Note: the PDK is modified. The flow below ran on IHP SG13G2 with a modified .lib file, in which the cells' delays, pin capacitances and power were randomly rescaled. The results are therefore not those of the original IHP SG13G2. The other PDK files (.lef, .gds, wire RC) are unchanged.

`config.mk`:
```
export PLATFORM = ihp-sg13g2
export DESIGN_NAME = uart_byte_tx
export DESIGN_NICKNAME = d
export VERILOG_FILES = /design/src/rtl/uart_pkg.sv /design/src/rtl/uart_baud_gen.sv /design/src/rtl/uart_byte_tx.sv
export SDC_FILE = /design/constraint.sdc
export NUM_CORES = 1
export LEC_CHECK = 0
export BUFFER_PORTS_ARGS = -buffer_cell sg13g2_buf_2
export CORE_MARGIN = 20
export CORE_UTILIZATION = 52
export CTS_CLUSTER_SIZE = 6
export DETAILED_ROUTE_END_ITERATION = 7
export GPL_TIMING_DRIVEN = 0
export LIB_FILES = /design/modified/sg13g2_stdcell_typ_1p20V_25C.lib
export PLACE_DENSITY = 0.79
export SETUP_SLACK_MARGIN = 0.05
export SYNTH_ARGS = -nofsm -noshare
export SYNTH_HDL_FRONTEND = slang
export SYNTH_SLANG_ARGS = --single-unit
```
`constraint.sdc`:
```
create_clock -name clk -period 1.1 [get_ports clk]
set_input_delay 0.055 -clock clk [delete_from_list [all_inputs] [get_ports clk]]
set_output_delay 0.055 -clock clk [all_outputs]
set_load 0.01 [all_outputs]
```
`src/rtl/uart_pkg.sv`:
```
// -----------------------------------------------------------------------------
// uart_pkg
// Shared types and constants for the UART byte transmitter.
//   uart_tx_state_t : transmit FSM state encoding
//   UART_DATA_BITS  : payload bits per frame
//   UART_FRAME_BITS : start + data + stop bits per frame
// -----------------------------------------------------------------------------
package uart_pkg;

  typedef enum logic [1:0] {
    IDLE  = 2'd0,
    START = 2'd1,
    DATA  = 2'd2,
    STOP  = 2'd3
  } uart_tx_state_t;

  localparam int unsigned UART_DATA_BITS  = 8;
  localparam int unsigned UART_FRAME_BITS = 10;

endpackage

```
`src/rtl/uart_baud_gen.sv`:
```
// -----------------------------------------------------------------------------
// uart_baud_gen
// Bit-period timer. Counts 0..CLKS_PER_BIT-1 while run is high and is held at
// 0 while run is low, so every frame starts on a fresh bit period.
//   clk     : system clock, rising edge
//   rst     : asynchronous reset, active low
//   run     : timer enable (frame in progress)
//   bit_end : high on the last cycle of each bit period
//   bit_pre : high on the cycle before the last one; lets the parent register
//             a pulse that lines up exactly with bit_end
// -----------------------------------------------------------------------------
module uart_baud_gen
  import uart_pkg::*;
#(
  parameter int unsigned CLKS_PER_BIT = 434
) (
  input  logic clk,
  input  logic rst,
  input  logic run,
  output logic bit_end,
  output logic bit_pre
);

  localparam int unsigned CNT_W = (CLKS_PER_BIT < 2) ? 1 : $clog2(CLKS_PER_BIT);
  localparam logic [CNT_W-1:0] CNT_LAST =
    CNT_W'((CLKS_PER_BIT < 2) ? 0 : CLKS_PER_BIT - 1);
  localparam logic [CNT_W-1:0] CNT_PRE =
    CNT_W'((CLKS_PER_BIT < 2) ? 0 : CLKS_PER_BIT - 2);

  if (CLKS_PER_BIT < 2) begin : g_bad_clks_per_bit
    $error("uart_baud_gen: CLKS_PER_BIT must be >= 2");
  end

  logic [CNT_W-1:0] cnt_q, cnt_d;

  always_comb begin
    // NOTE: assign a default before any branch so no path leaves cnt_d
    // unassigned; otherwise synthesis infers a latch.
    cnt_d = cnt_q;
    if (!run || cnt_q == CNT_LAST) begin
      cnt_d = '0;
    end else begin
      cnt_d = cnt_q + CNT_W'(1);
    end
  end

  // NOTE: sequential state uses non-blocking assignment so every flop samples
  // the pre-edge values, independent of statement order.
  always_ff @(posedge clk or negedge rst) begin
    if (!rst) begin
      cnt_q <= '0;
    end else begin
      cnt_q <= cnt_d;
    end
  end

  assign bit_end = run && (cnt_q == CNT_LAST);
  assign bit_pre = run && (cnt_q == CNT_PRE);

endmodule

```
`src/rtl/uart_byte_tx.sv`:
```
// -----------------------------------------------------------------------------
// uart_byte_tx
// 8N1 UART transmitter with a one-byte holding register so the upstream word
// splitter can queue the next byte while the current one shifts out. A byte
// held before the last stop-bit cycle goes out back-to-back with no idle gap.
//   clk      : system clock, rising edge
//   rst      : asynchronous reset, active low
//   data_in  : byte to send, sampled when enable && ready
//   enable   : byte-valid strobe
//   ready    : holding register empty
//   tx       : serial line, idle high
//   busy     : frame in progress
//   done     : one-cycle pulse on the last cycle of each stop bit
//   overrun  : one-cycle pulse after a strobe that arrived while not ready
// All outputs come straight from flops.
// -----------------------------------------------------------------------------
module uart_byte_tx
  import uart_pkg::*;
#(
  parameter int unsigned CLKS_PER_BIT = 434
) (
  input  logic       clk,
  input  logic       rst,
  input  logic [7:0] data_in,
  input  logic       enable,
  output logic       ready,
  output logic       tx,
  output logic       busy,
  output logic       done,
  output logic       overrun
);

  localparam int unsigned IDX_W = $clog2(UART_DATA_BITS);
  localparam logic [IDX_W-1:0] IDX_LAST = IDX_W'(UART_DATA_BITS - 1);

  uart_tx_state_t   state_q, state_d;
  logic [7:0]       hold_q, hold_d;
  logic             hold_full_q, hold_full_d;
  logic [7:0]       shift_q, shift_d;
  logic [IDX_W-1:0] idx_q, idx_d;
  logic             tx_q, tx_d;
  logic             busy_q, busy_d;
  logic             done_q, done_d;
  logic             overrun_q, overrun_d;

  logic load;     // move hold register into the shifter this cycle
  logic accept;   // take data_in into the hold register this cycle
  logic run;
  logic bit_end;
  logic bit_pre;

  assign run = (state_q != IDLE);

  uart_baud_gen #(
    .CLKS_PER_BIT(CLKS_PER_BIT)
  ) u_baud_gen (
    .clk    (clk),
    .rst    (rst),
    .run    (run),
    .bit_end(bit_end),
    .bit_pre(bit_pre)
  );

  // State register
  always_ff @(posedge clk or negedge rst) begin
    if (!rst) begin
      // NOTE: the data registers are reset along with the control flags so a
      // mid-frame reset leaves nothing stale that could leak into a later frame.
      state_q     <= IDLE;
      hold_q      <= '0;
      hold_full_q <= 1'b0;
      shift_q     <= '0;
      idx_q       <= '0;
      tx_q        <= 1'b1;
      busy_q      <= 1'b0;
      done_q      <= 1'b0;
      overrun_q   <= 1'b0;
    end else begin
      state_q     <= state_d;
      hold_q      <= hold_d;
      hold_full_q <= hold_full_d;
      shift_q     <= shift_d;
      idx_q       <= idx_d;
      tx_q        <= tx_d;
      busy_q      <= busy_d;
      done_q      <= done_d;
      overrun_q   <= overrun_d;
    end
  end

  // Next-state logic: FSM, shifter and holding register
  always_comb begin
    state_d = state_q;
    shift_d = shift_q;
    idx_d   = idx_q;
    load    = 1'b0;

    unique case (state_q)
      IDLE: begin
        if (hold_full_q) begin
          load    = 1'b1;
          state_d = START;
        end
      end
      START: begin
        if (bit_end) begin
          state_d = DATA;
          idx_d   = '0;
        end
      end
      DATA: begin
        if (bit_end) begin
          shift_d = shift_q >> 1;
          if (idx_q == IDX_LAST) begin
            state_d = STOP;
          end else begin
            idx_d = idx_q + IDX_W'(1);
          end
        end
      end
      STOP: begin
        if (bit_end) begin
          // A queued byte chains straight into its start bit.
          if (hold_full_q) begin
            load    = 1'b1;
            state_d = START;
          end else begin
            state_d = IDLE;
          end
        end
      end
      default: state_d = IDLE;
    endcase

    if (load) begin
      shift_d = hold_q;
    end

    // accept and load are exclusive: load needs hold_full_q, accept needs !hold_full_q.
    accept      = enable && !hold_full_q;
    hold_d      = hold_q;
    hold_full_d = hold_full_q;
    if (accept) begin
      hold_d      = data_in;
      hold_full_d = 1'b1;
    end else if (load) begin
      hold_full_d = 1'b0;
    end
  end

  // Output logic: registered outputs are computed from the next state so they
  // change on the same edge as the FSM.
  always_comb begin
    unique case (state_d)
      START:   tx_d = 1'b0;
      DATA:    tx_d = shift_d[0];
      default: tx_d = 1'b1;
    endcase
    busy_d    = (state_d != IDLE);
    // Registered one cycle ahead so the pulse coincides with the last stop cycle.
    done_d    = (state_q == STOP) && bit_pre;
    overrun_d = enable && hold_full_q;
  end

  assign ready   = !hold_full_q;
  assign tx      = tx_q;
  assign busy    = busy_q;
  assign done    = done_q;
  assign overrun = overrun_q;

endmodule
```
`ihp-sg13g2_excerpts/config.mk`:
```
# Excerpt of ihp-sg13g2/config.mk
# A value set with ?= is a default, which the design's own settings replace.
export DONT_USE_CELLS += \
sg13g2_lgcp_1 \
sg13g2_sighold \
sg13g2_slgcp_1 \
sg13g2_dfrbp_2
export MIN_ROUTING_LAYER    ?= Metal2
export MAX_ROUTING_LAYER    ?= Metal5
```
`ihp-sg13g2_excerpts/tech.lef`:
```
# Excerpt of ihp-sg13g2/lef/sg13g2_tech.lef
LAYER Metal1
  TYPE ROUTING ;
  DIRECTION HORIZONTAL ;
  PITCH 0.42 ;
  WIDTH 0.16 ;
END Metal1
LAYER Metal2
  TYPE ROUTING ;
  DIRECTION VERTICAL ;
  PITCH 0.48 ;
  WIDTH 0.20 ;
END Metal2
LAYER Metal3
  TYPE ROUTING ;
  DIRECTION HORIZONTAL ;
  PITCH 0.42 ;
  WIDTH 0.20 ;
END Metal3
LAYER Metal4
  TYPE ROUTING ;
  DIRECTION VERTICAL ;
  PITCH 0.48 ;
  WIDTH 0.20 ;
END Metal4
LAYER Metal5
  TYPE ROUTING ;
  DIRECTION HORIZONTAL ;
  PITCH 0.42 ;
  WIDTH 0.20 ;
END Metal5
# Excerpt of ihp-sg13g2/lef/sg13g2_stdcell.lef
SITE CoreSite
  CLASS CORE ;
  SIZE 0.48 BY 3.78 ;
END CoreSite
```
`ihp-sg13g2_excerpts/setRC.tcl`:
```
# Excerpt of ihp-sg13g2/setRC.tcl
# kohm/um and pF/um, for estimates until the routed wires are extracted.
set_layer_rc -layer Metal2 -resistance 2.53519E-03 -capacitance 1.69121E-04
set_layer_rc -layer Metal3 -resistance 1.54329E-03 -capacitance 1.82832E-04
set_layer_rc -layer Metal4 -resistance 6.31424E-04 -capacitance 1.66454E-04
set_layer_rc -layer Metal5 -resistance 6.84051E-04 -capacitance 8.57431E-05
set_wire_rc -signal -resistance 2.07259E-03 -capacitance 1.73072E-04
set_wire_rc -clock -resistance 2.48603E-03 -capacitance 1.44812E-04
```
`ihp-sg13g2_excerpts/modified/cells.lib`:
```
/* Modified .lib (not the original IHP SG13G2 values) */
/* Excerpt of the modified library that the flow read. Cells: for some kinds of gate, the type with
   the most instances after synthesis (run 1). It also covers part of the worst setup path after
   synthesis (run 1). Some of that path's arcs have their delay table, with only the index points
   near the path's slews and loads. Of an arc's conditions, only those that set its delay on the
   path are kept. Further tables are examples, with their first few index points only. Everything
   else is left out. */
/* /design/modified/sg13g2_stdcell_typ_1p20V_25C.lib (modified) */
library (sg13g2_stdcell_typ_1p20V_25C) {
  delay_model : table_lookup;
  capacitive_load_unit (1,pf);
  leakage_power_unit : "1pW";
  time_unit : "1ns";
  voltage_unit : "1V";
  nom_voltage : 1.2;
  power_lut_template (POWER_7x7ds1) {
    variable_1 : input_transition_time;
    variable_2 : total_output_net_capacitance;
  }
  lu_table_template (TIMING_DELAY_7x7ds1) {
    variable_1 : input_net_transition;
    variable_2 : total_output_net_capacitance;
  }
  power_lut_template (passive_POWER_7x1ds1) {
    variable_1 : input_transition_time;
  }
  cell (sg13g2_a22oi_1) {
    area : 10.8486;
    cell_leakage_power : 98.5941;
    pin (Y) {
      direction : "output";
      function : "!((A1*A2)+(B1*B2))";
      max_capacitance : 0.3;
      timing () {
        related_pin : "A1";
        timing_sense : negative_unate;
        timing_type : combinational;
        cell_rise (TIMING_DELAY_7x7ds1) {
          index_1 ("0.0186, 0.0966, 0.174");
          index_2 ("0.001, 0.0234");
          values ( \
            "0.041638, 0.142873", \
            "0.0631616, 0.168519", \
            "0.0759609, 0.189866" \
          );
        }
      }
    }
    pin (A1) {
      direction : "input";
      capacitance : 0.00431402;
    }
    pin (A2) {
      direction : "input";
      capacitance : 0.00430301;
    }
    pin (B1) {
      direction : "input";
      capacitance : 0.00422264;
    }
    pin (B2) {
      direction : "input";
      capacitance : 0.00419139;
    }
  }
  cell (sg13g2_and2_1) {
    area : 9.072;
    cell_leakage_power : 75.6855;
    pin (X) {
      direction : "output";
      function : "(A*B)";
      max_capacitance : 0.3;
      timing () {
        related_pin : "B";
        timing_sense : positive_unate;
        timing_type : combinational;
        cell_rise (TIMING_DELAY_7x7ds1) {
          index_1 ("0.0186, 0.0966");
          index_2 ("0.001, 0.0234");
          values ( \
            "0.0680298, 0.134119", \
            "0.0977107, 0.164557" \
          );
        }
      }
    }
    pin (A) {
      direction : "input";
      capacitance : 0.00348331;
    }
    pin (B) {
      direction : "input";
      capacitance : 0.00347448;
    }
  }
  cell (sg13g2_buf_2) {
    area : 9.072;
    cell_leakage_power : 98.0343;
    pin (X) {
      direction : "output";
      function : "A";
      max_capacitance : 0.6;
    }
    pin (A) {
      direction : "input";
      capacitance : 0.00327407;
    }
  }
  cell (sg13g2_buf_8) {
    area : 23.5872;
    pin (X) {
      direction : "output";
      function : "A";
      max_capacitance : 2.4;
      timing () {
        related_pin : "A";
        timing_sense : positive_unate;
        timing_type : combinational;
        cell_rise (TIMING_DELAY_7x7ds1) {
          index_1 ("0.0966, 0.174, 0.3294");
          index_2 ("0.001, 0.1872");
          values ( \
            "0.10492, 0.187818", \
            "0.132469, 0.217567", \
            "0.172305, 0.262401" \
          );
        }
      }
    }
    pin (A) {
      direction : "input";
      capacitance : 0.0107072;
    }
  }
  cell (sg13g2_dfrbpq_1) {
    area : 48.9888;
    cell_leakage_power : 454.359;
    pin (Q) {
      direction : "output";
      function : "IQ";
      max_capacitance : 0.3;
      timing () {
        related_pin : "CLK";
        timing_sense : non_unate;
        timing_type : rising_edge;
        cell_rise (TIMING_DELAY_7x7ds1) {
          index_1 ("0.0186, 0.0966");
          index_2 ("0.001, 0.0234, 0.039");
          values ( \
            "0.110982, 0.157305, 0.188059", \
            "0.137657, 0.184388, 0.215225" \
          );
        }
      }
    }
    pin (CLK) {
      direction : "input";
      capacitance : 0.00285277;
      internal_power () {
        rise_power (passive_POWER_7x1ds1) {
          index_1 ("0.0186, 0.0966");
          values ( \
            "0.0115991, 0.0111935" \
          );
        }
      }
    }
    pin (D) {
      direction : "input";
      capacitance : 0.00146221;
    }
    pin (RESET_B) {
      direction : "input";
      capacitance : 0.00523926;
    }
    ff (IQ,IQN) {
      clear : "RESET_B'";
      clocked_on : "CLK";
      next_state : "D";
    }
  }
  cell (sg13g2_inv_1) {
    area : 5.4432;
    cell_leakage_power : 33.3917;
    pin (Y) {
      direction : "output";
      function : "!(A)";
      max_capacitance : 0.3;
      timing () {
        related_pin : "A";
        timing_sense : negative_unate;
        timing_type : combinational;
        cell_rise (TIMING_DELAY_7x7ds1) {
          index_1 ("0.0186, 0.0966, 0.174");
          index_2 ("0.001, 0.0234");
          values ( \
            "0.0199478, 0.08235", \
            "0.0386384, 0.123558", \
            "0.0479755, 0.156199" \
          );
        }
      }
    }
    pin (A) {
      direction : "input";
      capacitance : 0.0030395;
    }
  }
  cell (sg13g2_mux2_1) {
    area : 18.144;
    cell_leakage_power : 174.901;
    pin (X) {
      direction : "output";
      function : "(!S*A0)+(S*A1)";
      max_capacitance : 0.3;
      timing () {
        related_pin : "S";
        timing_sense : negative_unate;
        timing_type : combinational;
        when : "(A0 * !A1)";
        cell_fall (TIMING_DELAY_7x7ds1) {
          index_1 ("0.0186, 0.0966");
          index_2 ("0.001, 0.0234");
          values ( \
            "0.126132, 0.186262", \
            "0.156513, 0.216577" \
          );
        }
      }
      internal_power () {
        related_pin : "S";
        rise_power (POWER_7x7ds1) {
          index_1 ("0.0186, 0.0966");
          index_2 ("0.001, 0.0234");
          values ( \
            "0.00753372, 0.00784962", \
            "0.00745791, 0.00775779" \
          );
        }
      }
    }
    pin (A0) {
      direction : "input";
      capacitance : 0.00264152;
    }
    pin (A1) {
      direction : "input";
      capacitance : 0.00274038;
    }
    pin (S) {
      direction : "input";
      capacitance : 0.00479779;
    }
  }
  cell (sg13g2_nand2_1) {
    area : 7.2576;
    cell_leakage_power : 71.4961;
    pin (Y) {
      direction : "output";
      function : "!(A*B)";
      max_capacitance : 0.3;
    }
    pin (A) {
      direction : "input";
      capacitance : 0.00354969;
    }
    pin (B) {
      direction : "input";
      capacitance : 0.00366309;
    }
  }
  cell (sg13g2_nand4_1) {
    area : 10.8864;
    pin (Y) {
      direction : "output";
      function : "!(A*B*C*D)";
      max_capacitance : 0.3;
      timing () {
        related_pin : "C";
        timing_sense : negative_unate;
        timing_type : combinational;
        cell_fall (TIMING_DELAY_7x7ds1) {
          index_1 ("0.0186, 0.0966");
          index_2 ("0.001, 0.0234, 0.039");
          values ( \
            "0.0720626, 0.233974, 0.345455", \
            "0.0954044, 0.261263, 0.373124" \
          );
        }
      }
    }
    pin (A) {
      direction : "input";
      capacitance : 0.00353137;
    }
    pin (B) {
      direction : "input";
      capacitance : 0.00370272;
    }
    pin (C) {
      direction : "input";
      capacitance : 0.00372576;
    }
    pin (D) {
      direction : "input";
      capacitance : 0.00368919;
    }
  }
  cell (sg13g2_nor2_2) {
    area : 10.8864;
    cell_leakage_power : 112.785;
    pin (Y) {
      direction : "output";
      function : "!(A+B)";
      max_capacitance : 0.3;
      internal_power () {
        related_pin : "B";
        rise_power (POWER_7x7ds1) {
          index_1 ("0.0186, 0.0966");
          index_2 ("0.001, 0.0234");
          values ( \
            "0.00413662, 0.00492341", \
            "0.00408962, 0.0043698" \
          );
        }
      }
    }
    pin (A) {
      direction : "input";
      capacitance : 0.00795055;
    }
    pin (B) {
      direction : "input";
      capacitance : 0.00767792;
    }
  }
  cell (sg13g2_nor3_2) {
    area : 16.3296;
    pin (Y) {
      direction : "output";
      function : "!(A+B+C)";
      max_capacitance : 0.6;
      timing () {
        related_pin : "B";
        timing_sense : negative_unate;
        timing_type : combinational;
        cell_rise (TIMING_DELAY_7x7ds1) {
          index_1 ("0.174, 0.3294, 0.6408");
          index_2 ("0.001, 0.0468");
          values ( \
            "0.110033, 0.344156", \
            "0.129126, 0.397157", \
            "0.153131, 0.486621" \
          );
        }
      }
    }
    pin (A) {
      direction : "input";
      capacitance : 0.00789078;
    }
    pin (B) {
      direction : "input";
      capacitance : 0.00787997;
    }
    pin (C) {
      direction : "input";
      capacitance : 0.00763343;
    }
  }
  cell (sg13g2_o21ai_1) {
    area : 9.072;
    cell_leakage_power : 69.652;
    pin (Y) {
      direction : "output";
      function : "!((A1+A2)*B1)";
      max_capacitance : 0.3;
      timing () {
        related_pin : "A1";
        timing_sense : negative_unate;
        timing_type : combinational;
        cell_rise (TIMING_DELAY_7x7ds1) {
          index_1 ("0.0186, 0.0966");
          index_2 ("0.001, 0.0234");
          values ( \
            "0.0521364, 0.174429", \
            "0.0743717, 0.199705" \
          );
        }
      }
    }
    pin (A1) {
      direction : "input";
      capacitance : 0.00397843;
    }
    pin (A2) {
      direction : "input";
      capacitance : 0.00394191;
    }
    pin (B1) {
      direction : "input";
      capacitance : 0.00378736;
    }
  }
  cell (sg13g2_or2_1) {
    area : 9.072;
    cell_leakage_power : 67.788;
    pin (X) {
      direction : "output";
      function : "(A+B)";
      max_capacitance : 0.3;
      timing () {
        related_pin : "A";
        timing_sense : positive_unate;
        timing_type : combinational;
        cell_rise (TIMING_DELAY_7x7ds1) {
          index_1 ("0.0186, 0.0966, 0.174");
          index_2 ("0.001, 0.0234");
          values ( \
            "0.0597487, 0.129681", \
            "0.0991422, 0.16963", \
            "0.124547, 0.195956" \
          );
        }
      }
    }
    pin (A) {
      direction : "input";
      capacitance : 0.00293781;
    }
    pin (B) {
      direction : "input";
      capacitance : 0.00273357;
    }
  }
  cell (sg13g2_xnor2_1) {
    area : 14.5152;
    cell_leakage_power : 101.279;
    pin (Y) {
      direction : "output";
      function : "!(A^B)";
      max_capacitance : 0.3;
      timing () {
        related_pin : "A";
        timing_sense : non_unate;
        timing_type : combinational;
        cell_rise (TIMING_DELAY_7x7ds1) {
          index_1 ("0.0186, 0.0966");
          index_2 ("0.001, 0.0234, 0.039");
          values ( \
            "0.0364454, 0.124898, 0.185152", \
            "0.0548983, 0.146451, 0.206949" \
          );
        }
      }
    }
    pin (A) {
      direction : "input";
      capacitance : 0.00719589;
    }
    pin (B) {
      direction : "input";
      capacitance : 0.00651304;
    }
  }
}
```
Results with the modified .lib:
[The excerpt's cells in the synthesized netlist (run 1)]
Cells by type
  dfrbpq_1: number 35, total area 1714.6 µm²
  inv_1: number 16, total area 87.1 µm²
  o21ai_1: number 13, total area 117.9 µm²
  nor2_2: number 11, total area 119.8 µm²
  mux2_1: number 10, total area 181.4 µm²
  a22oi_1: number 7, total area 75.9 µm²
  nand2_1: number 6, total area 43.5 µm²
  xnor2_1: number 5, total area 72.6 µm²
  nand4_1: number 4, total area 43.5 µm²
  and2_1: number 4, total area 36.3 µm²
  buf_2: number 4, total area 36.3 µm²
  buf_8: number 2, total area 47.2 µm²
  or2_1: number 2, total area 18.1 µm²
  nor3_2: number 1, total area 16.3 µm²
  other types (12): number 39, total area 399.2 µm²
  total: number 159, total area 3009.8 µm²

[Slew, load and delay along the worst setup path after synthesis (run 1)]
OpenSTA, ideal clock, no wires.
Start of the path
  kind: reg-to-reg
  clock arrival at the launching flip-flop: 0.0000 ns
Arc by arc
  dfrbpq_1: arc CLK to Q, edge in and out rise to rise, input slew 0.0000 ns, fanout 3, load 0.0139 pF, arc delay 0.1312 ns
  and2_1: arc B to X, edge in and out rise to rise, input slew 0.0473 ns, fanout 2, load 0.0073 pF, arc delay 0.0977 ns
  nand4_1: arc C to Y, edge in and out rise to fall, input slew 0.0420 ns, fanout 5, load 0.0271 pF, arc delay 0.2689 ns
  nor3_2: arc B to Y, edge in and out fall to rise, input slew 0.2936 ns, fanout 2, load 0.0138 pF, arc delay 0.1975 ns
  buf_8: arc A to X, edge in and out rise to rise, input slew 0.1597 ns, fanout 10, load 0.0420 pF, arc delay 0.1460 ns
  mux2_1: arc S to X, edge in and out rise to fall, input slew 0.0450 ns, fanout 1, load 0.0026 pF, arc delay 0.1407 ns
  mux2_1: arc A0 to X, edge in and out fall to fall, input slew 0.0312 ns, fanout 1, load 0.0015 pF, arc delay 0.0945 ns
At the end point
  data arrival time: 1.0766 ns
  required time: 1.0143 ns
  setup slack: -0.0623 ns

Results with the modified .lib:
==> impl_metrics.yaml, run 1 <==
run_status:
  status: "complete, no violations"
route:
  via_per_inst: 5.943
  routedWlPerCell_um: 23.00
  routed-via-count: 1349
  drc: 0
  ant_nets: 0
  drt_wl_total_um: 5220
  drt_iter0_drc: 49
  firstDrtPassIters: 4
grt:
  grt_max_degree: 9
  gr-total-overflow: 0
  grt_usage_pct: 5.520
  grt_antenna_before_repair: 0
  grt_pass1_wl_um: 8330
  grt_pass1_vias: 1319
floorplanning:
  fp.dieArea_um2: 13480
  die_h_um: 116.1
  rows: 19
  die_w_um: 116.1
  pin_count: 16
  floorplan.initialDensity_pct: 55.26
  core_um2: 5447
  n_tap_cell: 0
finish:
  fin_cells: 227
  n_fill_cell: 231
  multi_input_area_um2: 1136
  n_antenna_cell: 0
  ff_latch_area_um2: 1727
  syn_to_final_growth_pct: 26.04
  drive_above_1_share_pct: 27.75
  final_nets: 233
synthesis:
  synth_simple_gate_area_share_pct: 16.82
  synth_cell_types: 26
  synth.largest_area_cell: "dfrbpq_1"
  synthMuxAreaShare_pct: 6.691
  synth.avg_cell_area_um2: 18.93
  synth_top_area_share_pct: 56.97
  ys_ff_latch: 35
  ys_seq_area_share_pct: 56.97
  yosys_warnings: 1
  synth-xor-area-share_pct: 4.340
  synth_comb_area_leader: "simple AND/OR/NAND/NOR gates"
  syn_nets: 170
  synth_area_leaders: "dfrbpq_1 57%, mux2_1 6.0%, nor2_2 4.0%"
  synthCells: 159
  synth_compound_area_share_pct: 9.275
  syn_area_um2: 3010
clock_tree:
  clkLatencyLatePin_ns: 0.26
  cts.reportedPaths.clkPinSlew_ns: 0.05
  htreeDepth: 3
  cts_tree: "built"
  clockRootBuffer: "buf_4"
  cts.sink_count: 35
  cts_buffer_depth: 2
  cts_buffers: 9
timing:
  relSlewSlack_pct: 80.78
  slew_violations: 0
  period_minus_slack_ns: 1.099
  skew_ns: 0.003617
  rsz0062_at_grt: "yes"
  hold_viol: 0
  tightest_slew_ns: 0.4819
  fmax_mhz: 910.3
  finalSetupViolations: 0
  period_share_pct: 99.87
  fanout_violations: 0
place:
  dp_cells: 184
  gp_congestion: 0.5002
  hpwl_um: 3505
  port_buffers: 15
flow_run:
  max_cap_viol_count: 0
min_path:
  min_path_type: "reg2reg"
  holdCritStartpoint: "hold_q[7]$_DFFE_PN0P_"
power:
  p_leak_uw: 0.1206
  switching_share_pct: 14.50
  power_frac_comb_pct: 3.2
  finalPower_uw: 2551
  p_per_area_nw_per_um2: 672.4
  clockPowerShare_pct: 24.3
  seqPwrFrac_pct: 72.4
  irDropWorstVdd_mv: 7.495
  switchingPower_uw: 369.8
  power.internal_uw: 2181
worst_setup_path:
  cp-start-kind: "flop"
  path_class: "reg2reg"
  worstSetupEndpointType: "flop"
  crit_fanout: 4
  regToRegStartpoint: "u_baud_gen.cnt_q[2]$_DFF_PN0_"
  worstPathArrival_ns: 1.28
  crit_required_ns: 1.28
  cp-startpoint: "u_baud_gen.cnt_q[2]$_DFF_PN0_"
-- cells in the mapped netlist --
library cell  number
a21oi_1            3
a221oi_1           4
a22oi_1            7
and2_1             4
and4_1             1
buf_1              1
buf_2              4
buf_8              2
dfrbpq_1          35
inv_1             16
mux2_1            10
mux2_2             1
nand2_1            6
nand2b_1           2
nand3_1            5
nand4_1            4
nor2_1             9
nor2_2            11
nor2b_1            1
nor3_1             6
nor3_2             1
nor4_1             2
o21ai_1           13
or2_1              2
xnor2_1            5
xor2_1             4
-- worst paths after layout --
check	end	slack, ns	cells past startpoint
max reg2reg	shift_q[0]$_DFF_PN0_	0.001	7
min in group asynchronous	u_baud_gen.cnt_q[3]$_DFF_PN0_	0.23	2
min	shift_q[7]$_DFFE_PN0P_	0.22	2
max in group asynchronous	hold_q[7]$_DFFE_PN0P_	0.56	3
max	shift_q[0]$_DFF_PN0_	0.001	7
min reg2reg	shift_q[7]$_DFFE_PN0P_	0.22	2
-- cell usage in the layout, fill, tap and decap left out, drive strengths merged --
| cell type | instances |
|---|---|
| a21oi | 3 |
| a221oi | 4 |
| a22oi | 7 |
| and2 | 4 |
| and4 | 1 |
| buf | 61 |
| dfrbpq | 35 |
| dlygate4sd3 | 9 |
| inv | 21 |
| mux2 | 11 |
| nand2 | 6 |
| nand2b | 2 |
| nand3 | 5 |
| nand4 | 4 |
| nor2 | 20 |
| nor2b | 1 |
| nor3 | 7 |
| nor4 | 2 |
| o21ai | 13 |
| or2 | 2 |
| xnor2 | 5 |
| xor2 | 4 |
-- power groups by stage --
stage | sequential (uW) | combinational, uW | clock [uW]
2_1_floorplan | 1860 | 26.2 | 0
3_3_place_gp | 1870 | 55.2 | 0
3_5_place_dp | 1870 | 62.7 | 0
4_1_cts | 1850 | 82.1 | 635
5_1_grt | 1850 | 89.1 | 688
6_report | 1850 | 82.9 | 620
-- what timing repair did --
action                                  in CTS  in global routing
setup buffers                               10                  9
hold endpoints to repair                    10                  0
resized for setup                           23                  7
pin swaps                                    7                  9
hold buffers                                 9                  0
endpoints found under the setup margin      20                 18
-- worst max-delay path, stage by stage (launching register included) --
cell	delay, ns
dfrbpq_2	0.15
nor2_2	0.07
nand4_1	0.13
buf_4	0.13
nor3_2	0.14
buf_8	0.14
mux2_1	0.14
mux2_1	0.10
-- layer usage --
layer | wire [um] | vias up | global-route usage, %
Metal5 | 0 | - | 0
Metal4 | 226 | 0 | 0.3152
Metal3 | 1935 | 47 | 7.214
Metal2 | 3058 | 598 | 15.73
Metal1 | - | 704 | -
-- sequential cells by signal (all words and copies together), names as in the netlist --
signal	count
hold_q	8
done	1
idx_q	3
overrun	1
shift_q	8
tx	1
busy	1
u_baud_gen.cnt_q	9
state_q	2
hold_full_q	1
-- through the flow --
step           utilization [%]  instance area (um^2)   TNS, ns  setup WS [ns]  hold WS [ns]
6_report                 69.65                  3794         0       0.001424        0.2165
5_1_grt                  69.65                  3794   -0.1286       -0.04996        0.2291
4_1_cts                  67.92                  3700         0        0.02770        0.2229
3_5_place_dp             59.13                  3221    -4.130        -0.3610        0.2105
3_3_place_gp             57.79                  3148    -1.769        -0.1484        0.2028
2_1_floorplan                -                  3012  -0.03818       -0.03475        0.1239
-- kinds of logic after synthesis --
family                 Yosys count
XOR/XNOR                         9
flip-flops                      35
buffers and inverters           23
AND/OR/NAND/NOR                 54
multiplexers                    11
AO/OA/AOI/OAI                   27
-- final cells by class --
| type | count | area share [%] |
|---|---|---|
| plain buffers | 6 | 2.296 |
| clock buffers | 11 | 3.826 |
| clock inverters | 5 | 0.7174 |
| inverters | 16 | 2.535 |
| multi-input cells | 101 | 29.94 |
| flip-flops and latches | 35 | 45.53 |
| repair buffers | 53 | 15.16 |
(Power assumes the default switching activity.)
==> run 2: changes to the inputs <==
--- a/config.mk
+++ b/config.mk
@@ -7,12 +7,12 @@
 export LEC_CHECK = 0
 export BUFFER_PORTS_ARGS = -buffer_cell sg13g2_buf_2
 export CORE_MARGIN = 20
-export CORE_UTILIZATION = 52
+export CORE_UTILIZATION = 39
 export CTS_CLUSTER_SIZE = 6
 export DETAILED_ROUTE_END_ITERATION = 7
 export GPL_TIMING_DRIVEN = 0
 export LIB_FILES = /design/modified/sg13g2_stdcell_typ_1p20V_25C.lib
-export PLACE_DENSITY = 0.79
+export PLACE_DENSITY = 0.62
 export SETUP_SLACK_MARGIN = 0.05
 export SYNTH_ARGS = -nofsm -noshare
 export SYNTH_HDL_FRONTEND = slang
Results with the modified .lib:
==> run 2 against run 1 <==
- sequential share of layout area shrank 1.2 points
- utilization fell by 16 points
- critical endpoint unchanged
- non-clock buffer count increased by 7
- routed wire length shrank 1.4%
- cell area is 2.8% higher
- critical path type unchanged
- register-to-register slack worse by 0.05 ns
- sequential cell count is the same
- critical path depth up 1
- hold slack better by 0.0051 ns
- combinational power shrank 1%
- sequential power barely moved
- via count decreased by 0.30%
- the run now ends with setup timing unresolved
==> impl_metrics.yaml, run 2 (synthesized netlist as in run 1, its figures left out) <==
finish:
  syn_to_final_growth_pct: 29.60
  final_common_cell: "buf_1"
  top_register: "u_baud_gen.cnt_q"
  largest_reg_flops: 9
  final_cell_mix: "29 x buf_1, 28 x dfrbpq_1, 20 x buf_2"
  top_regs: "u_baud_gen.cnt_q x9, hold_q x8, shift_q x8"
  final_nets: 240
  n_antenna_cell: 0
  drive_above_1_share_pct: 28.63
  n_fill_cell: 395
  fin_cells: 234
power:
  clockPowerShare_pct: 24.5
  irDropWorstVdd_mv: 8.869
  power_frac_comb_pct: 3.2
  p_leak_uw: 0.2278
  p_per_area_nw_per_um2: 655.2
  switching_share_pct: 14.67
  power.internal_uw: 2181
  seqPwrFrac_pct: 72.3
  finalPower_uw: 2556
  switchingPower_uw: 375.0
worst_setup_path:
  path_cells: "and2_1 > nand4_1 > buf_4 > nor3_2 > buf_8 > buf_16 > mux2_1 > mux2_1"
  worstSetupEndpointType: "flop"
  cp_num_buf_inv: 3
  worstPathArrival_ns: 1.34
  path_delay_family: "simple AND/OR/NAND/NOR gates"
  crit_fanout: 5
  path_class: "reg2reg"
  slowest_delay_ns: 0.14
  cp-start-kind: "flop"
  cpMostUsedCell: "mux2_1"
  crit_required_ns: 1.28
  slowest_stage: "dfrbpq_2"
route:
  drt_iter0_drc: 71
  ant_nets: 0
  routed-via-count: 1345
  routedWlPerCell_um: 22.00
  via_per_inst: 5.748
  firstDrtPassIters: 4
  drc: 0
  drt_wl_total_um: 5148
grt:
  grt_antenna_before_repair: 0
  grt_max_degree: 9
  grt_pass1_wl_um: 8107
  gr-total-overflow: 0
  grt_pass1_vias: 1338
  grt_usage_pct: 4.581
floorplanning:
  core_um2: 7265
  floorplan.initialDensity_pct: 41.43
  pin_count: 16
  rows: 22
  die_w_um: 127.9
  fp.dieArea_um2: 16350
  die_h_um: 127.9
  n_tap_cell: 0
timing:
  skew_ns: 0.005213
  setup_slack_ns: -0.05316
  rsz0062_at_grt: "yes"
  relSlewSlack_pct: 89.90
  hold_viol: 0
  period_share_pct: 104.8
  fanout_violations: 0
  period_minus_slack_ns: 1.153
  finalSetupViolations: 16
  fmax_mhz: 867.2
  tightest_slew_ns: 0.2532
  slew_violations: 0
clock_tree:
  cts_buffers: 9
  cts_tree: "built"
  cts.sink_count: 35
  clockRootBuffer: "buf_4"
  htreeDepth: 3
  clkLatencyLatePin_ns: 0.27
  cts.reportedPaths.clkPinSlew_ns: 0.05
  cts_buffer_depth: 2
min_path:
  min_path_type: "in2async"
place:
  gp_congestion: 0.4937
  hpwl_um: 3465
  port_buffers: 15
  dp_cells: 184
run_status:
  status: "complete, but fails checks"
  violations: "setup timing"
flow_run:
  max_cap_viol_count: 0
==> run 2: repair_timing <==
item | 4_1_cts | 5_1_grt
pin swaps | 8 | 14
setup endpoints to repair | 20 | 31
setup buffers | 12 | 14
hold buffers | 9 | 0
resized for setup | 23 | 12
hold endpoints to repair | 10 | 0
==> run 2: cell type report <==
class	instances	area (um^2)	area share, %
plain buffers	6	96.16	2.465
clock buffers	11	145.2	3.721
clock inverters	5	27.22	0.6977
inverters	16	96.16	2.465
multi-input cells	101	1141	29.26
flip-flops and latches	35	1727	44.28
repair buffers	60	667.7	17.12
==> run 2: final timing paths <==
check,start,endpoint,slack [ns],depth (start not counted)
hold reg to reg,hold_q[7]$_DFFE_PN0P_,shift_q[7]$_DFFE_PN0P_,0.22,2
min in group clk,hold_q[7]$_DFFE_PN0P_,shift_q[7]$_DFFE_PN0P_,0.22,2
max in group asynchronous,rst,hold_q[4]$_DFFE_PN0P_,0.31,4
hold / removal,rst,u_baud_gen.cnt_q[5]$_DFF_PN0_,0.22,2
setup / recovery,u_baud_gen.cnt_q[8]$_DFF_PN0_,shift_q[0]$_DFF_PN0_,-0.05,8
setup reg to reg,u_baud_gen.cnt_q[8]$_DFF_PN0_,shift_q[0]$_DFF_PN0_,-0.05,8
==> run 2: metrics by stage <==
| step | hold WS, ns | setup slack, ns | TNS [ns] | cell area (um^2) | utilization, % |
|---|---|---|---|---|---|
| global route | 0.2234 | -0.1145 | -1.604 | 3901 | 53.70 |
| CTS | 0.2252 | -0.06736 | -0.7124 | 3738 | 51.45 |
| global placement | 0.2031 | -0.1635 | -2.087 | 3148 | 43.33 |
| finish | 0.2216 | -0.05316 | -0.1731 | 3901 | 53.70 |
| detailed placement | 0.2161 | -0.4855 | -4.531 | 3221 | 44.33 |
| floorplan | 0.1239 | -0.03475 | -0.03818 | 3012 | - |
==> run 2: power groups by stage <==
stage / Clock [uW] / Sequential (uW) / Combinational, uW
2_1_floorplan: 0 / 1860 / 26.2
3_3_place_gp: 0 / 1870 / 55.8
3_5_place_dp: 0 / 1870 / 62.4
4_1_cts: 642 / 1850 / 82.0
5_1_grt: 695 / 1850 / 89.0
6_report: 627 / 1850 / 81.7
==> run 2: worst reg2reg max path, delay by kind of cell, from the launching register on <==
| kind | cells | stage delay, ns |
|---|---|---|
| buffers and inverters | 3 | 0.34 |
| flip-flops | 1 | 0.14 |
| multiplexers | 2 | 0.24 |
| AND/OR/NAND/NOR | 3 | 0.35 |
==> run 2: routing by layer <==
layer / track usage, % / wire, um / up-vias
Metal4: 0.4088 / 222 / 0
Metal3: 6.574 / 2019 / 36
Metal1: - / - / 719
Metal5: 0 / 0 / -
Metal2: 12.09 / 2907 / 590
==> run 3: changes to the inputs <==
--- a/config.mk
+++ b/config.mk
@@ -10,9 +10,9 @@
 export CORE_UTILIZATION = 39
 export CTS_CLUSTER_SIZE = 6
 export DETAILED_ROUTE_END_ITERATION = 7
-export GPL_TIMING_DRIVEN = 0
 export LIB_FILES = /design/modified/sg13g2_stdcell_typ_1p20V_25C.lib
 export PLACE_DENSITY = 0.62
+export RECOVER_POWER = 50
 export SETUP_SLACK_MARGIN = 0.05
 export SYNTH_ARGS = -nofsm -noshare
 export SYNTH_HDL_FRONTEND = slang
Results with the modified .lib:
==> run 3 against run 2 <==
- the run now ends clean
- worst setup slack better by 0.092 ns
- combinational power up 2%
- critical path depth down 1
- utilization down 3.3 points
- clock skew up 0.0011 ns
- sequential share of layout area up 2.8 points
- register-to-register slack better by 0.09 ns
- routed wire length down 1.4%
- critical path type unchanged
- largest cell class unchanged
- largest power group unchanged
==> impl_metrics.yaml, run 3 (synthesized netlist as in run 1, its figures left out) <==
route:
  metal4_length_um: 126
  routedWlPerCell_um: 22.76
  routed-via-count: 1327
  firstDrtPassIters: 4
  drt_iter0_drc: 50
  routed.top_layer: "Metal4"
  drc: 0
  drt_wl_total_um: 5075
  ant_nets: 0
  drt-metal2-wl_um: 2795
  via_per_inst: 5.951
  wl_metal3_um: 2153
worst_setup_path:
  worstPathArrival_ns: 1.24
  path_class: "reg2reg"
  cp-startpoint: "u_baud_gen.cnt_q[8]$_DFF_PN0_"
  cp-start-kind: "flop"
  crit_required_ns: 1.28
  regToRegStartpoint: "u_baud_gen.cnt_q[8]$_DFF_PN0_"
  crit_fanout: 4
  worstSetupEndpointType: "flop"
flow_run:
  max_cap_viol_count: 0
finish:
  multi_input_area_um2: 1130
  n_antenna_cell: 0
  n_fill_cell: 424
  final_common_cell: "dfrbpq_1"
  drive_above_1_share_pct: 22.42
  fin_cells: 223
  syn_to_final_growth_pct: 21.58
  final_area_um2: 3660
  post-route-util_pct: 50.37
  final_nets: 229
  top_regs: "u_baud_gen.cnt_q x9, hold_q x8, shift_q x8"
  top_register: "u_baud_gen.cnt_q"
  ff_latch_area_um2: 1724
  largest_reg_flops: 9
  final_cell_mix: "30 x dfrbpq_1, 28 x buf_1, 21 x inv_1"
place:
  hpwl_um: 3668
  gp_congestion: 0.4928
  port_buffers: 15
  placed_cell_area_um2: 3260
  dp_cells: 191
timing:
  finalSetupViolations: 0
  rsz0062_at_grt: "yes"
  skew_ns: 0.006274
  whs_ns: 0.09215
  relSlewSlack_pct: 89.71
  fanout_violations: 0
  period_minus_slack_ns: 1.061
  slew_violations: 0
  tightest_slew_ns: 0.2580
  hold_viol: 0
  period_share_pct: 96.50
  fmax_mhz: 942.1
grt:
  gr-total-overflow: 0
  grt_pass1_wl_um: 8006
  grt_max_degree: 9
  grt_usage_pct: 4.448
  grt_antenna_before_repair: 0
  grt_pass1_vias: 1344
floorplanning:
  die_h_um: 127.9
  die_w_um: 127.9
  core_um2: 7265
  rows: 22
  fp.dieArea_um2: 16350
  pin_count: 16
  n_tap_cell: 0
  floorplan.initialDensity_pct: 41.43
power:
  irDropWorstVdd_mv: 3.592
  p_leak_uw: 0.2372
  p_per_area_nw_per_um2: 701.5
clock_tree:
  cts_buffers: 9
  cts.reportedPaths.clkPinSlew_ns: 0.05
  cts.sink_count: 35
  cts_tree: "built"
  clockRootBuffer: "buf_4"
  htreeDepth: 3
  clkLatencyLatePin_ns: 0.27
  cts_buffer_depth: 2
min_path:
  min_path_type: "in2async"
run_status:
  status: "complete, no violations"
## run 3: worst max-delay path, stage by stage, from the launching register on
cell	delay (ns)
dfrbpq_2	0.14
and2_1	0.09
nand4_1	0.11
buf_2	0.15
nor3_2	0.20
buf_2	0.16
a221oi_1	0.06
a221oi_1	0.07
## run 3: layout make-up
cell class	count	share of cell area, %
clock buffers	11	3.966
inverters	16	2.380
flip-flops and latches	35	47.10
repair buffers	55	14.92
multi-input cells	101	30.89
clock inverters	5	0.7437
## run 3: metal layers
metal	track usage (%)	up-vias
Metal2	11.50	604
Metal4	0	0
Metal3	6.861	22
Metal1	-	701
Metal5	0	-
## run 3: metrics by stage
step,power (uW),TNS [ns],worst slack (ns)
6_report,2567,0,0.03851
5_1_grt,2655,-0.003743,-0.003743
4_1_cts,2589,0,0.01916
3_5_place_dp,1936,0,0.02085
3_3_place_gp,1930,0,0.05766
2_1_floorplan,1889,-0.03818,-0.03475
## run 3: repair_timing
| item | in CTS | in global routing |
|---|---|---|
| setup endpoints to repair | 17 | 18 |
| setup buffers | 3 | 4 |
| cloned | 0 | 0 |
| pin swaps | 8 | 6 |
| gates resized for setup | 5 | 7 |
| endpoints found under the hold margin | 10 | 0 |
| hold buffers | 9 | 0 |
## run 3: worst paths after layout
path                                          endpoint  slack, ns  cells past startpoint
worst max register to register            tx$_DFF_PN1_       0.04                      7
max in group asynchronous         idx_q[0]$_DFFE_PN0P_       0.42                      3
worst min-delay path             hold_q[6]$_DFFE_PN0P_       0.09                      1
worst max-delay path                      tx$_DFF_PN1_       0.04                      7
worst min register to register  shift_q[6]$_DFFE_PN0P_       0.23                      2
min in group clk                shift_q[6]$_DFFE_PN0P_       0.23                      2
## run 3: where the power goes
part           total [uW]  internal (uW)  switching (uW)
clock network         637            307             329
logic                83.2           48.2            34.9
registers            1850           1830            21.4
